### config.mk
export PLATFORM = ihp-sg13g2
export DESIGN_NAME = cabac_bypass_encoder
export DESIGN_NICKNAME = d
export VERILOG_FILES = /design/src/rtl/cabac_bypass_encoder.sv
export SDC_FILE = /design/constraint.sdc
export NUM_CORES = 1
export LEC_CHECK = 0
export ABC_AREA = 1
export ABC_CLOCK_PERIOD_IN_PS = 3500
export BUFFER_PORTS_ARGS = -buffer_cell sg13g2_buf_2
export CAP_MARGIN = 20
export CORE_AREA = 22 22 182 185
export CTS_CLUSTER_DIAMETER = 80
export DETAILED_ROUTE_END_ITERATION = 10
export DIE_AREA = 0 0 204 207
export HOLD_SLACK_MARGIN = 0.05
export PLACE_DENSITY = 0.65
export RECOVER_POWER = 100
export SLEW_MARGIN = 0
export SYNTH_ARGS = -nofsm -noshare
export SYNTH_HDL_FRONTEND = slang
export SYNTH_SLANG_ARGS = --single-unit
### constraint.sdc
create_clock -name clk -period 3.5 [get_ports clk]
set_input_delay 0.875 -clock clk [delete_from_list [all_inputs] [get_ports clk]]
set_output_delay 0.875 -clock clk [all_outputs]
set_load 0.02 [all_outputs]
### src/rtl/cabac_bypass_encoder.sv
// CABAC bypass bin encoder: updates low per bin, resolves a lead byte every 8 bins, emits bytes on valid/ready.
// Optional feature macro: CABAC_EP_BINCOUNT_EN adds the 32-bit bin_count output.
module cabac_bypass_encoder #(
    parameter int CNT_W = 16
) (
    input  logic        clk,
    input  logic        rst_n,
    input  logic        bin_valid,
    output logic        bin_ready,
    input  logic        bin_in,
    input  logic [8:0]  m_range,
    output logic        byte_valid,
    input  logic        byte_ready,
    output logic [7:0]  byte_data,
    output logic [31:0] m_low_out,
    output logic [4:0]  bits_left_out,
    output logic        cnt_overflow
`ifdef CABAC_EP_BINCOUNT_EN
    ,
    output logic [31:0] bin_count
`endif
);

    typedef enum logic [1:0] {S_IDLE, S_WOUT, S_EMIT} state_t;

    state_t           state_q, state_d;
    logic [31:0]      low_q, low_d;
    logic [4:0]       bits_q, bits_d;
    logic [7:0]       buf_q, buf_d;
    logic [7:0]       run_q, run_d;
    logic [7:0]       data_q, data_d;
    logic [CNT_W-1:0] num_q, num_d;
    logic             ovf_q, ovf_d;

    logic [5:0]       shamt;
    logic [31:0]      low_shift;
    logic [8:0]       lead;
    logic [4:0]       bits_add;

    always_comb begin
        shamt     = 6'd24 - {1'b0, bits_q};
        low_shift = low_q >> shamt;
        lead      = low_shift[8:0];
        bits_add  = bits_q + 5'd8;
    end

    always_comb begin
        state_d = state_q;
        low_d   = low_q;
        bits_d  = bits_q;
        buf_d   = buf_q;
        run_d   = run_q;
        data_d  = data_q;
        num_d   = num_q;
        ovf_d   = ovf_q;
        unique case (state_q)
            S_IDLE: begin
                if (bin_valid) begin
                    low_d  = (low_q << 1) + {23'd0, (bin_in ? m_range : 9'd0)};
                    bits_d = bits_q - 5'd1;
                    if (bits_d < 5'd12) state_d = S_WOUT;
                end
            end
            S_WOUT: begin
                bits_d  = bits_add;
                low_d   = low_q & (32'hFFFF_FFFF >> bits_add);
                state_d = S_IDLE;
                if (lead == 9'h0FF) begin
                    // Saturate rather than wrap; the sticky flag records the loss.
                    if (num_q == '1) ovf_d = 1'b1;
                    else             num_d = num_q + CNT_W'(1);
                end else if (num_q != '0) begin
                    data_d  = buf_q + {7'd0, lead[8]};
                    run_d   = 8'hFF + {7'd0, lead[8]};
                    buf_d   = lead[7:0];
                    state_d = S_EMIT;
                end else begin
                    num_d = CNT_W'(1);
                    buf_d = lead[7:0];
                end
            end
            S_EMIT: begin
                if (byte_ready) begin
                    if (num_q > CNT_W'(1)) begin
                        data_d = run_q;
                        num_d  = num_q - CNT_W'(1);
                    end else begin
                        num_d   = CNT_W'(1);
                        state_d = S_IDLE;
                    end
                end
            end
            default: state_d = S_IDLE;
        endcase
    end

    always_ff @(posedge clk or negedge rst_n) begin
        if (!rst_n) begin
            state_q <= S_IDLE;
            low_q   <= '0;
            bits_q  <= 5'd23;
            buf_q   <= 8'hFF;
            run_q   <= 8'hFF;
            data_q  <= '0;
            num_q   <= '0;
            ovf_q   <= 1'b0;
        end else begin
            state_q <= state_d;
            low_q   <= low_d;
            bits_q  <= bits_d;
            buf_q   <= buf_d;
            run_q   <= run_d;
            data_q  <= data_d;
            num_q   <= num_d;
            ovf_q   <= ovf_d;
        end
    end

`ifdef CABAC_EP_BINCOUNT_EN
    logic [31:0] count_q;

    always_ff @(posedge clk or negedge rst_n) begin
        if (!rst_n)                              count_q <= '0;
        else if (state_q == S_IDLE && bin_valid) count_q <= count_q + 32'd1;
    end

    assign bin_count = count_q;
`endif

    assign bin_ready     = (state_q == S_IDLE);
    assign byte_valid    = (state_q == S_EMIT);
    assign byte_data     = data_q;
    assign m_low_out     = low_q;
    assign bits_left_out = bits_q;
    assign cnt_overflow  = ovf_q;

endmodule

Word level (Yosys, flattened, before mapping)
Cells that the tools add are included.
{ "word_totals": {"register_bits": 80, "in_bits": 14, "output_inout_bits": 48, "wordCells": 69} }
{ "classes": {"addsub": 8, "magnitude_cmp": 2, "eq_ne": 13, "n_shift": 2, "muxes": 23, "n_bitwise": 2, "reduce_logical": 11} }
{ "op_table": {"columns": ["op", "n"], "rows": [
  ["$mux W16", 5],
  ["$pmux W32 S2", 1],
  ["$add A32 B9 Y32", 1],
  ["$and A32 B32 Y32", 1],
  ["$mux W32", 1],
  ["$mux W8", 4],
  ["$pmux W16 S2", 1],
  ["$shr A32 B5 Y32 const A", 1],
  ["$shr A32 B6 Y9", 1],
  ["$add A16 B1 Y16 const B", 1],
  ["$eq A16 B16 Y1 const B", 1],
  ["$gt A16 B1 Y1 const B", 1],
  ["$pmux W8 S2", 1],
  ["$reduce_bool A16 Y1", 1],
  ["$sub A16 B1 Y16 const B", 1],
  ["$mux W2", 6],
  ["$pmux W5 S2", 1],
  ["$eq A9 B8 Y1 const B", 1],
  ["$mux W9", 1],
  ["$add A8 B1 Y8", 1],
  ["$ne A2 B2 Y1 const B", 4],
  ["$reduce_and A4 Y1", 2],
  ["$ne A2 B1 Y1 const B", 3],
  ["$ne A3 B3 Y1 const B", 2],
  ["other kinds (15)", 18]
]} }

Longest topological paths before layout
Gate-level depths: netlist of run 1.
{ "depth": {"ltp_word": 6, "ltp_mapped": 29, "ltp_nobuf": 26} }

Worst setup path before layout of run 1
No wires, ideal clock.
{ "synth_path": {"kind": "in2reg", "startpoint": "input m_range[1]", "endpoint": "register low_q[31], in the netlist m_low_out[31]", "setup_ns": 0.122, "arrival_time_ns": 2.803, "required_ns": 3.378, "slack_ns": 0.576, "path_stages": 19, "n_path_buf": 1, "path_cell_list": "nand3_1 -> o21ai_1 -> nand2_2 -> nand3_1 -> nand3_1 -> nand2_2 -> nand3_1 -> nand2_2 -> nand4_1 -> buf_4 -> nor3_2 -> nand4_1 -> nor3_2 -> nand3_1 -> nor3_2 -> nand2_1 -> nand2_1 -> nand3_1 -> a21oi_2"} }
{ "synth_via": {"elab_chain_len": 4} }
{ "synth_rtl": {"columns": ["item", "line", "rtl"], "rows": [
  ["start, declared", "11", "input logic [8:0] m_range,"],
  ["$mux W9", "59", "low_d = (low_q << 1) + {23'd0, (bin_in ? m_range : 9'd0)};"],
  ["$add A32 B9 Y32", "59", null],
  ["$mux W32", "58", "if (bin_valid) begin"],
  ["$pmux W32 S2", "56", "unique case (state_q)"],
  ["end signal, assigned", "109", "low_q <= low_d;"],
  ["end, declared", "27", "logic [31:0] low_q, low_d;"]
]} }
Every way passes these cells. The select of a mux whose other input is x is not followed.
A chain may end at the register's enable or synchronous reset.

Worst setup path after layout of run 1
{ "layout_path": {"startpoint": "register bits_q[2], in the netlist bits_left_out[2]", "endpoint": "register num_q[2]"} }
{ "layout_via": {"elab_chain_len": 5, "elab_cells_between_ends": 8, "cone_classes": "add/sub: 1; eq/ne: 3; shift: 1; mux: 2; reduce/logical: 1"} }
{ "layout_rtl": {"columns": ["item", "line", "rtl"], "rows": [
  ["start, declared", "28", "logic [4:0] bits_q, bits_d;"],
  ["start signal, assigned", "110", "bits_q <= bits_d;"],
  ["$sub A5 B5 Y6 (*)", "41", "shamt = 6'd24 - {1'b0, bits_q};"],
  ["$shr A32 B6 Y9 (*)", "42", "low_shift = low_q >> shamt;"],
  ["$eq A9 B8 Y1 (*)", "68", "if (lead == 9'h0FF) begin"],
  ["$ne A3 B3 Y1 (no line) / $mux W16 (equally long branches)", null, null],
  ["$reduce_and A4 Y1 (no line) / $pmux W16 S2 (equally long branches)", null, null],
  ["end signal, assigned", "114", "num_q <= num_d;"],
  ["end, declared", "32", "logic [CNT_W-1:0] num_q, num_d;"]
]} }
Mark *: on every way between the ends. The rest lies on a longest branch, timed or not.

==> results of run 1 <==
[registers in the layout (all words and copies together) (netlist names)]
signal / cells
state_q: 2
byte_data: 8
num_q: 16
cnt_overflow: 1
m_low_out: 32
run_q: 1
buf_q: 8
bits_left_out: 5
[kinds of logic after synthesis]
| family | count (synthesis) | synth area share |
|---|---|---|
| buf+inv | 177 | 0.114 |
| simple gates | 369 | 0.281 |
| mux | 9 | 0.0153 |
| xor+xnor | 18 | 0.0243 |
| flops | 73 | 0.332 |
| compound gates | 266 | 0.232 |
[synthesized netlist by cell type (9+ instances only)]
master      n  share of area
a21oi_1    87          0.073
a22oi_1    33          0.033
buf_1      30          0.020
dfrbpq_1   73           0.33
inv_1     118          0.060
inv_2       9         0.0061
nand2_1   139          0.094
nand2b_1   22          0.019
nand3_1    58          0.049
nor2_1     92          0.062
nor3_1     19          0.016
o21ai_1   140           0.12
xnor2_1    15          0.020
[per-layer routing]
layer | global-route usage | routed length [µm]
Metal2 | 0.175 | 11300
Metal5 | 0 | 0
Metal4 | 0 | 616
Metal3 | 0.133 | 11300
[cell type report]
cell class	instances	area (µm²)
fillers	1635	13400
multi-input cells	662	5950
flip-flops and latches	73	3580
repair buffers	128	954
clock buffers	17	749
inverters	128	719
clock inverters	7	38.1
[where the power goes]
part           internal, mW  total [mW]  switching, mW
Combinational         0.973        2.87           1.90
Clock                 0.689       0.982          0.292
Sequential             1.63        1.87          0.241
[worst min path at each step]
stage                             startpoint                  endpoint
finish              cnt_overflow$_DFFE_PN0P_  cnt_overflow$_DFFE_PN0P_
global route        cnt_overflow$_DFFE_PN0P_  cnt_overflow$_DFFE_PN0P_
CTS                 cnt_overflow$_DFFE_PN0P_  cnt_overflow$_DFFE_PN0P_
detailed placement  cnt_overflow$_DFFE_PN0P_  cnt_overflow$_DFFE_PN0P_
global placement    cnt_overflow$_DFFE_PN0P_  cnt_overflow$_DFFE_PN0P_
floorplan               run_q[6]$_DFFE_PN1P_      run_q[6]$_DFFE_PN1P_
[through the flow]
step                area (µm²)  hold WS [ps]
global placement         11300           271
finish                   12000           275
floorplan                10800           268
detailed placement       11300           273
CTS                      12100           282
global route             12000           297
[critical path, stage by stage, from the launching register on]
cell and delay (ps):
dfrbpq_1 250, inv_1 150, nor2_1 120, inv_1 170
nor2_1 100, nor2_1 190, buf_1 200, inv_1 130
buf_1 160, a21oi_1 90, nand2_1 70, o21ai_1 70
a22oi_1 130, nand2b_1 130, nor4_2 160, nor2_2 120
nand2_1 110, and3_1 230, buf_2 160, buf_1 150
nand2_1 70, o21ai_1 50
==> results.json, run 1 <==
{
  "r2r_end": "num_q[2]$_DFFE_PN0P_",
  "htreeDepth": 4,
  "dp_cells": 991,
  "max-cap-violations": 0,
  "cts_setup_buffers": 0,
  "synth_seq_area_share": 0.332,
  "p_per_area_nw_per_um2": 478,
  "cts-root-buf": "buf_8",
  "netlist_area_um2": 10800,
  "grt_usage": 0.0760,
  "p_leak_nw": 879,
  "relSlewSlack": 0.769,
  "cp_max_fo": 8,
  "hold_class": "flip-flop to flip-flop",
  "drc": 0,
  "core_um2": 25400,
  "finalSetupViolations": 0,
  "hold_depth": 1,
  "period_share": 0.898,
  "drt_iter0_drc": 242,
  "p_total_mw": 5.72,
  "crit_path_end": "num_q[2]$_DFFE_PN0P_",
  "yosys_warnings": 1,
  "syn_nets": 926,
  "vias_per_cell": 6.02,
  "start_util": 0.424,
  "rsz0062_at_grt": "false",
  "post-route-min-period_ps": 3140,
  "crit_type": "flip-flop to flip-flop",
  "reg2reg_from": "bits_left_out[2]$_DFFE_PN1P_",
  "first_pass_iters": 4,
  "cts_resized": 0,
  "finClkSkew_ps": 9.53,
  "taps": 0,
  "wirelength_um": 23200,
  "regToRegSetupSlack_ps": 360,
  "via_count": 6106,
  "cts_made_buffers": 17,
  "ys.flop_type": "dfrbpq_1",
  "overflow": 0,
  "avgRoutedWirePerCell_um": 22.9,
  "outcome": "finished with violations",
  "clock.fmax_mhz": 318,
  "layout_setup_ws_ps": 357,
  "clk_latency_ps": 300,
  "die_area_um2": 42200,
  "arrival_ps": 3300,
  "crit_required_ps": 3660,
  "diodes": 0,
  "synth_seq_cells": 73,
  "dp_hpwl_um": 18700,
  "syn_area_per_cell_um2": 11.8,
  "end_kind": "flip-flop",
  "fin_nets": 1024,
  "die_height_um": 207,
  "drtAntennaViolNets": 0,
  "worst_pin_slew_ps": 579,
  "grt_max_degree": 17,
  "stdcell_count": 1015,
  "die_x_um": 204,
  "hold_viol_final": 0,
  "clk_pin_slew_ps": 30,
  "gp_congestion": 0.505,
  "ys_types": 34,
  "grt_pass1_vias": 6250,
  "fin_tns_setup_ps": 0,
  "dp_slack_ps": 98.1,
  "area_growth_pct": 11.4,
  "antenna_found_initial": 0,
  "ff2ff_path_depth": 21,
  "cts.path.max_buffers": 2,
  "drv_fanout": 1,
  "fin_util": 0.472,
  "start_kind": "flip-flop",
  "drive_gt1_frac": 0.0562,
  "cts.sinks": 73,
  "hold_buffers": 0,
  "rows": 42,
  "violations": "fanout limit",
  "cts_tree": "built",
  "io_pins": 62,
  "drv_slew": 0,
  "grt_first_pass_wirelength_um": 37500,
  "io_buffer_count": 61,
  "most-common-layout-cells": "nand2_1 (140), o21ai_1 (140), inv_1 (125), buf_1 (114), nor2_1 (92)",
  "irDropWorstVdd_uv": 8500,
  "syn_inst": 912,
  "cp-startpoint": "bits_left_out[2]$_DFFE_PN1P_"
}
No activity file was read; power rests on OpenSTA's default activity.
==> inputs of run 2 (changes only) <==
--- a/config.mk
+++ b/config.mk
@@ -5,14 +5,13 @@
 export SDC_FILE = /design/constraint.sdc
 export NUM_CORES = 1
 export LEC_CHECK = 0
-export ABC_AREA = 1
 export ABC_CLOCK_PERIOD_IN_PS = 3500
 export BUFFER_PORTS_ARGS = -buffer_cell sg13g2_buf_2
 export CAP_MARGIN = 20
-export CORE_AREA = 22 22 182 185
+export CORE_AREA = 18 18 187 190
 export CTS_CLUSTER_DIAMETER = 80
 export DETAILED_ROUTE_END_ITERATION = 10
-export DIE_AREA = 0 0 204 207
+export DIE_AREA = 0 0 205 208
 export HOLD_SLACK_MARGIN = 0.05
 export PLACE_DENSITY = 0.65
 export RECOVER_POWER = 100
==> run 2 against run 1 <==
The run still ends with fanout limit unresolved. Global-route usage up 0.73 points. Highest routed layer is now Metal5. Clock skew down 4.5 ps. Utilization shrank 2.3 points. Hold slack improved by 7.6 ps. Critical path type unchanged. Sequential power decreased by 4%. Non-clock buffer count up 22. Combinational power increased by 6%. Via count grew 1.1%. Worst setup slack better by 130 ps. First-iteration DRC count up 58%. Synthesized cell count decreased by 10%. Register-to-register slack better by 130 ps.
==> results.json, run 2 <==
{
  "outcome": "finished with violations",
  "violations": "fanout limit",
  "period_share": 0.862,
  "drt_iter0_drc": 382,
  "worst-path-buf-inv": 4,
  "cts.sinks": 73,
  "cts_setup_buffers": 0,
  "pwr-share-seq": 0.308,
  "crit_type": "flip-flop to flip-flop",
  "synth_top_area_frac": 0.297,
  "clock.fmax_mhz": 331,
  "internal_power_mw": 3.63,
  "power_switching_mw": 2.18,
  "grt_usage": 0.0833,
  "pwr-share-clk": 0.171,
  "max-cap-violations": 0,
  "p_leak_nw": 1040,
  "end_kind": "flip-flop",
  "synth_top_cells_by_count": "o21ai_1 (94), nor2_1 (78), dfrbpq_1 (73), buf_1 (72), nand2_1 (64)",
  "drive_gt1_frac": 0.0325,
  "design_area_um2": 12900,
  "fin_hold_ws_ps": 283,
  "path_common_cell": "buf_1",
  "wl_metal2_um": 13200,
  "cts.path.max_buffers": 2,
  "hold_viol_final": 0,
  "io_buffer_count": 61,
  "multi_input_area_um2": 7200,
  "gp_congestion": 0.491,
  "htreeDepth": 4,
  "most-common-layout-cells": "buf_1 (140), o21ai_1 (94), nor2_1 (78), dfrbpq_1 (73), nand2_1 (66)",
  "metal3WireLength_um": 11800,
  "avgRoutedWirePerCell_um": 29.5,
  "p_sw_frac": 0.376,
  "io_pins": 62,
  "grt_max_degree": 17,
  "ys.flop_type": "dfrbpq_1",
  "p_per_area_nw_per_um2": 452,
  "crit_family": "buffers and inverters",
  "die_x_um": 205,
  "wl_metal4_um": 1240,
  "synth_seq_area_share": 0.297,
  "clk_pin_slew_ps": 30,
  "grt_pass1_vias": 6137,
  "yosys_warnings": 1,
  "start_kind": "flip-flop",
  "seqCellArea_um2": 3580,
  "cp_cell_sequence": "buf_1, buf_1, buf_1, mux4_1, mux4_1, a221oi_1, nor4_2, o21ai_1, nor4_1, a221oi_1, buf_1, nor2b_1, mux2_1",
  "wirelength_um": 26200,
  "dp_cells": 867,
  "drv_slew": 0,
  "stdcell_count": 891,
  "grt_first_pass_wirelength_um": 40700,
  "hold_buffers": 0,
  "placed_area_um2": 12200,
  "relSlewSlack": 0.773,
  "area_growth_pct": 6.86,
  "ys_top_cells_by_area": "dfrbpq_1 (30%), mux4_1 (11%), o21ai_1 (7.1%), mux2_1 (5.6%), nor2_1 (4.7%)",
  "clk_latency_ps": 300,
  "syn_nets": 834,
  "first_pass_iters": 4,
  "synth_seq_cells": 73,
  "largest_reg_flops": 32,
  "cts_tree": "built",
  "syn_area_per_cell_um2": 14.7,
  "fillers": 1784,
  "via_count": 6171,
  "cp_max_fo": 8,
  "die_area_um2": 42600,
  "drc": 0,
  "vias_per_cell": 6.93,
  "rows": 45,
  "yosys.cell_count.top_type": "o21ai_1",
  "worst_pin_slew_ps": 568,
  "max_stage_delay_ps": 370,
  "finalSetupViolations": 0,
  "finClkSkew_ps": 5.08,
  "netlist_area_um2": 12000,
  "syn_inst": 820,
  "hold_class": "flip-flop to flip-flop",
  "post-route-min-period_ps": 3020,
  "synth_top_cell_by_area": "dfrbpq_1",
  "irDropWorstVdd_uv": 6170,
  "crit_required_ps": 3690,
  "core_um2": 28700,
  "cts-root-buf": "buf_8",
  "mostFrequentLayoutCell": "buf_1",
  "fin_util": 0.449,
  "cts_made_buffers": 17,
  "drv_fanout": 1,
  "diodes": 0,
  "drtAntennaViolNets": 0,
  "comb_power_share": 0.521,
  "taps": 0,
  "fin_nets": 900,
  "die_height_um": 208,
  "crit_slowest_cell": "a221oi_1",
  "fin_tns_setup_ps": 0,
  "cts_resized": 0,
  "antenna_found_initial": 0,
  "arrival_ps": 3210,
  "dp_hpwl_um": 20600,
  "overflow": 0,
  "rsz0062_at_grt": "false",
  "ys_types": 35,
  "start_util": 0.420
}
[run 2: cell count changes after synthesis, sizes merged, moves of 41 or more]
cell / before / now
inv: 128 / 36
nand2: 145 / 66
buf: 49 / 103
o21ai: 140 / 94
a21oi: 89 / 48
[run 2: area by class of cell]
| cell class | instances | share of cell area |
|---|---|---|
| Sequential cell | 73 | 0.278 |
| Clock buffer | 17 | 0.0583 |
| Multi-Input combinational cell | 608 | 0.560 |
| Clock inverter | 7 | 0.00296 |
| Inverter | 36 | 0.0152 |
| Timing Repair Buffer | 150 | 0.0860 |
[run 2: per-layer routing]
metal	vias to the layer above	track usage	share of wire
Metal1	3105	-	-
Metal2	2897	0.204	0.50
Metal3	165	0.131	0.45
Metal4	4	0.00831	0.047
Metal5	-	0	0.0018
[run 2: metrics by stage]
stage	total power, mW	worst slack (ps)
global placement	4.83	588
floorplan	4.27	1150
detailed placement	4.85	527
finish	5.81	482
global route	6.14	274
CTS	5.86	513
[run 2: worst paths after layout]
kind                                                    from                       end  slack, ps  cells after the start
worst max-delay path            bits_left_out[1]$_DFFE_PN1P_     num_q[10]$_DFFE_PN0P_        480                     13
worst min-delay path                cnt_overflow$_DFFE_PN0P_  cnt_overflow$_DFFE_PN0P_        280                      1
worst max register to register  bits_left_out[1]$_DFFE_PN1P_     num_q[10]$_DFFE_PN0P_        480                     13
worst min register to register      cnt_overflow$_DFFE_PN0P_  cnt_overflow$_DFFE_PN0P_        280                      1
max in group asynchronous                              rst_n      num_q[7]$_DFFE_PN0P_       1810                      4
min in group asynchronous                              rst_n  m_low_out[0]$_DFFE_PN0P_        880                      1
[run 2: power groups by stage]
stage	clock network [mW]	registers, mW	logic, mW
6_report	0.993	1.79	3.03
5_1_grt	1.04	1.83	3.27
4_1_cts	1.00	1.80	3.06
3_5_place_dp	0	1.80	3.05
3_3_place_gp	0	1.80	3.03
2_1_floorplan	0	1.77	2.51
[run 2: logic make-up after synthesis]
group	count (synthesis)	synth area share
AOI/OAI and AO/OA	195	0.163
xor gates and xnor gates	49	0.0591
buffers and inverters	139	0.103
DFF	73	0.297
muxes	71	0.163
and+or+nand+nor	293	0.215
==> inputs of run 3 (changes only) <==
--- a/config.mk
+++ b/config.mk
@@ -15,6 +15,7 @@
 export HOLD_SLACK_MARGIN = 0.05
 export PLACE_DENSITY = 0.65
 export RECOVER_POWER = 100
+export REMOVE_ABC_BUFFERS = 1
 export SLEW_MARGIN = 0
 export SYNTH_ARGS = -nofsm -noshare
 export SYNTH_HDL_FRONTEND = slang
==> run 3 against run 2 <==
The run still ends with fanout limit unresolved. Sequential share of layout area hardly changed. Non-clock buffer count is 2 lower. Via count is 1.5% lower. Critical endpoint is now num_q[8]$_DFFE_PN0P_. Largest power group unchanged. Highest routed layer unchanged.
==> results.json, run 3 (synthesized netlist as in run 2, its figures left out) <==
{
  "grt_pass1_vias": 6100,
  "io_buffer_count": 61,
  "drv_fanout": 1,
  "violations": "fanout limit",
  "pwr-share-seq": 0.309,
  "overflow": 0,
  "crit_required_ps": 3680,
  "finalSetupViolations": 0,
  "post-route-min-period_ps": 3080,
  "taps": 0,
  "cts_made_buffers": 17,
  "period_share": 0.881,
  "fin_nets": 898,
  "hold_buffers": 0,
  "hold_class": "flip-flop to flip-flop",
  "die_x_um": 205,
  "comb_power_share": 0.520,
  "gp_congestion": 0.517,
  "internal_power_mw": 3.63,
  "start_kind": "flip-flop",
  "cts.path.max_buffers": 2,
  "mostFrequentLayoutCell": "buf_1",
  "area_growth_pct": 6.68,
  "crit_slowest_cell": "buf_1",
  "io_pins": 62,
  "hold_viol_final": 0,
  "drv_slew": 0,
  "dp_cells": 865,
  "dp_hpwl_um": 19800,
  "cp-startpoint": "bits_left_out[0]$_DFFE_PN1P_",
  "first_pass_iters": 5,
  "drc": 0,
  "outcome": "finished with violations",
  "cts_setup_buffers": 0,
  "drt_iter0_drc": 382,
  "grt_usage": 0.0804,
  "end_kind": "flip-flop",
  "start_util": 0.420,
  "p_per_area_nw_per_um2": 452,
  "die_area_um2": 42600,
  "dp_slack_ps": 485,
  "max-cap-violations": 0,
  "avgRoutedWirePerCell_um": 28.8,
  "clk_pin_slew_ps": 30,
  "rows": 45,
  "cp_max_fo": 8,
  "clk_latency_ps": 300,
  "grtUsagemetal4": 0.00447,
  "core_um2": 28700,
  "irDropWorstVdd_uv": 10700,
  "relSlewSlack": 0.688,
  "grt_max_degree": 17,
  "power_switching_mw": 2.18,
  "grt_first_pass_wirelength_um": 39800,
  "p_sw_frac": 0.375,
  "p_leak_nw": 1050,
  "wirelength_um": 25600,
  "top_usage_layer": "Metal2",
  "drive_gt1_frac": 0.0337,
  "drtAntennaViolNets": 0,
  "most-common-layout-cells": "buf_1 (136), o21ai_1 (94), nor2_1 (78), dfrbpq_1 (73), nand2_1 (66)",
  "cp_cell_sequence": "buf_1, buf_1, buf_1, mux4_1, mux4_1, a221oi_1, nor4_1, o21ai_1, or3_1, a221oi_1, buf_1, buf_1, nor2b_1, mux2_1",
  "finClkSkew_ps": 3.72,
  "cts_tree": "built",
  "htreeDepth": 4,
  "grt_use_metal3": 0.129,
  "antenna_found_initial": 0,
  "crit_type": "flip-flop to flip-flop",
  "stdcell_count": 889,
  "reg2reg_from": "bits_left_out[0]$_DFFE_PN1P_",
  "min_from": "cnt_overflow$_DFFE_PN0P_",
  "path_common_cell": "buf_1",
  "worst_pin_slew_ps": 782,
  "cts.sinks": 73,
  "layout_setup_ws_ps": 416,
  "cts-root-buf": "buf_8",
  "pwr-share-clk": 0.172,
  "cts_resized": 0,
  "vias_per_cell": 6.83,
  "die_height_um": 208,
  "arrival_ps": 3270,
  "rsz0062_at_grt": "false",
  "diodes": 0,
  "clock.fmax_mhz": 324,
  "via_count": 6076,
  "max_stage_delay_ps": 310,
  "largest_reg_flops": 32,
  "metal2_usage": 0.196
}
## run 3: cell count changes in the layout (fill, tap and decap cells not counted), sizes merged
| cell | delta |
|---|---|
| buf | -2 |
## run 3: worst paths after layout
kind,to,slack [ps],cells past startpoint
worst max-delay path,num_q[8]$_DFFE_PN0P_,420,14
worst min-delay path,cnt_overflow$_DFFE_PN0P_,290,1
worst max register to register,num_q[8]$_DFFE_PN0P_,420,14
worst min register to register,cnt_overflow$_DFFE_PN0P_,290,1
max in group asynchronous,num_q[6]$_DFFE_PN0P_,1730,4
min in group asynchronous,m_low_out[0]$_DFFE_PN0P_,930,1
## run 3: metal layers
layer,part of all wire,routed length [µm]
Metal2,0.51,12900
Metal4,0.035,906
Metal5,0.00063,16
Metal3,0.46,11700
## run 3: power groups by stage
| stage | Combinational (mW) | Sequential [mW] | Clock [mW] |
|---|---|---|---|
| final | 3.02 | 1.79 | 0.997 |
| after detailed placement | 3.03 | 1.81 | 0 |
| after global placement | 3.03 | 1.80 | 0 |
| after global routing | 3.26 | 1.83 | 1.04 |
| after CTS | 3.05 | 1.80 | 1.01 |
| after floorplan | 2.01 | 2.03 | 0 |
## run 3: worst max-delay path: cells and delay by family (launching register included)
kind                   cells  cell delay [ps]
multiplexers               3              570
AO/OA/AOI/OAI              3              570
AND/OR/NAND/NOR            3              590
flip-flops                 1              210
buffers and inverters      5             1020
## run 3: cell type report
class | count | area (µm²)
Fill cell | 1751 | 15800
Multi-Input combinational cell | 608 | 7190
Sequential cell | 73 | 3580
Timing Repair Buffer | 148 | 1100
Clock buffer | 17 | 749
Inverter | 36 | 196
Clock inverter | 7 | 38.1
## run 3: metrics by stage
stage	util	TNS [ps]	hold WS [ps]	total power [mW]	cell area [µm²]
floorplan	-	-10910	278	4.04	11000
global placement	0.425	0	294	4.83	12200
detailed placement	0.425	0	291	4.84	12200
CTS	0.453	0	301	5.85	13000
global route	0.448	0	310	6.13	12800
finish	0.448	0	290	5.80	12800
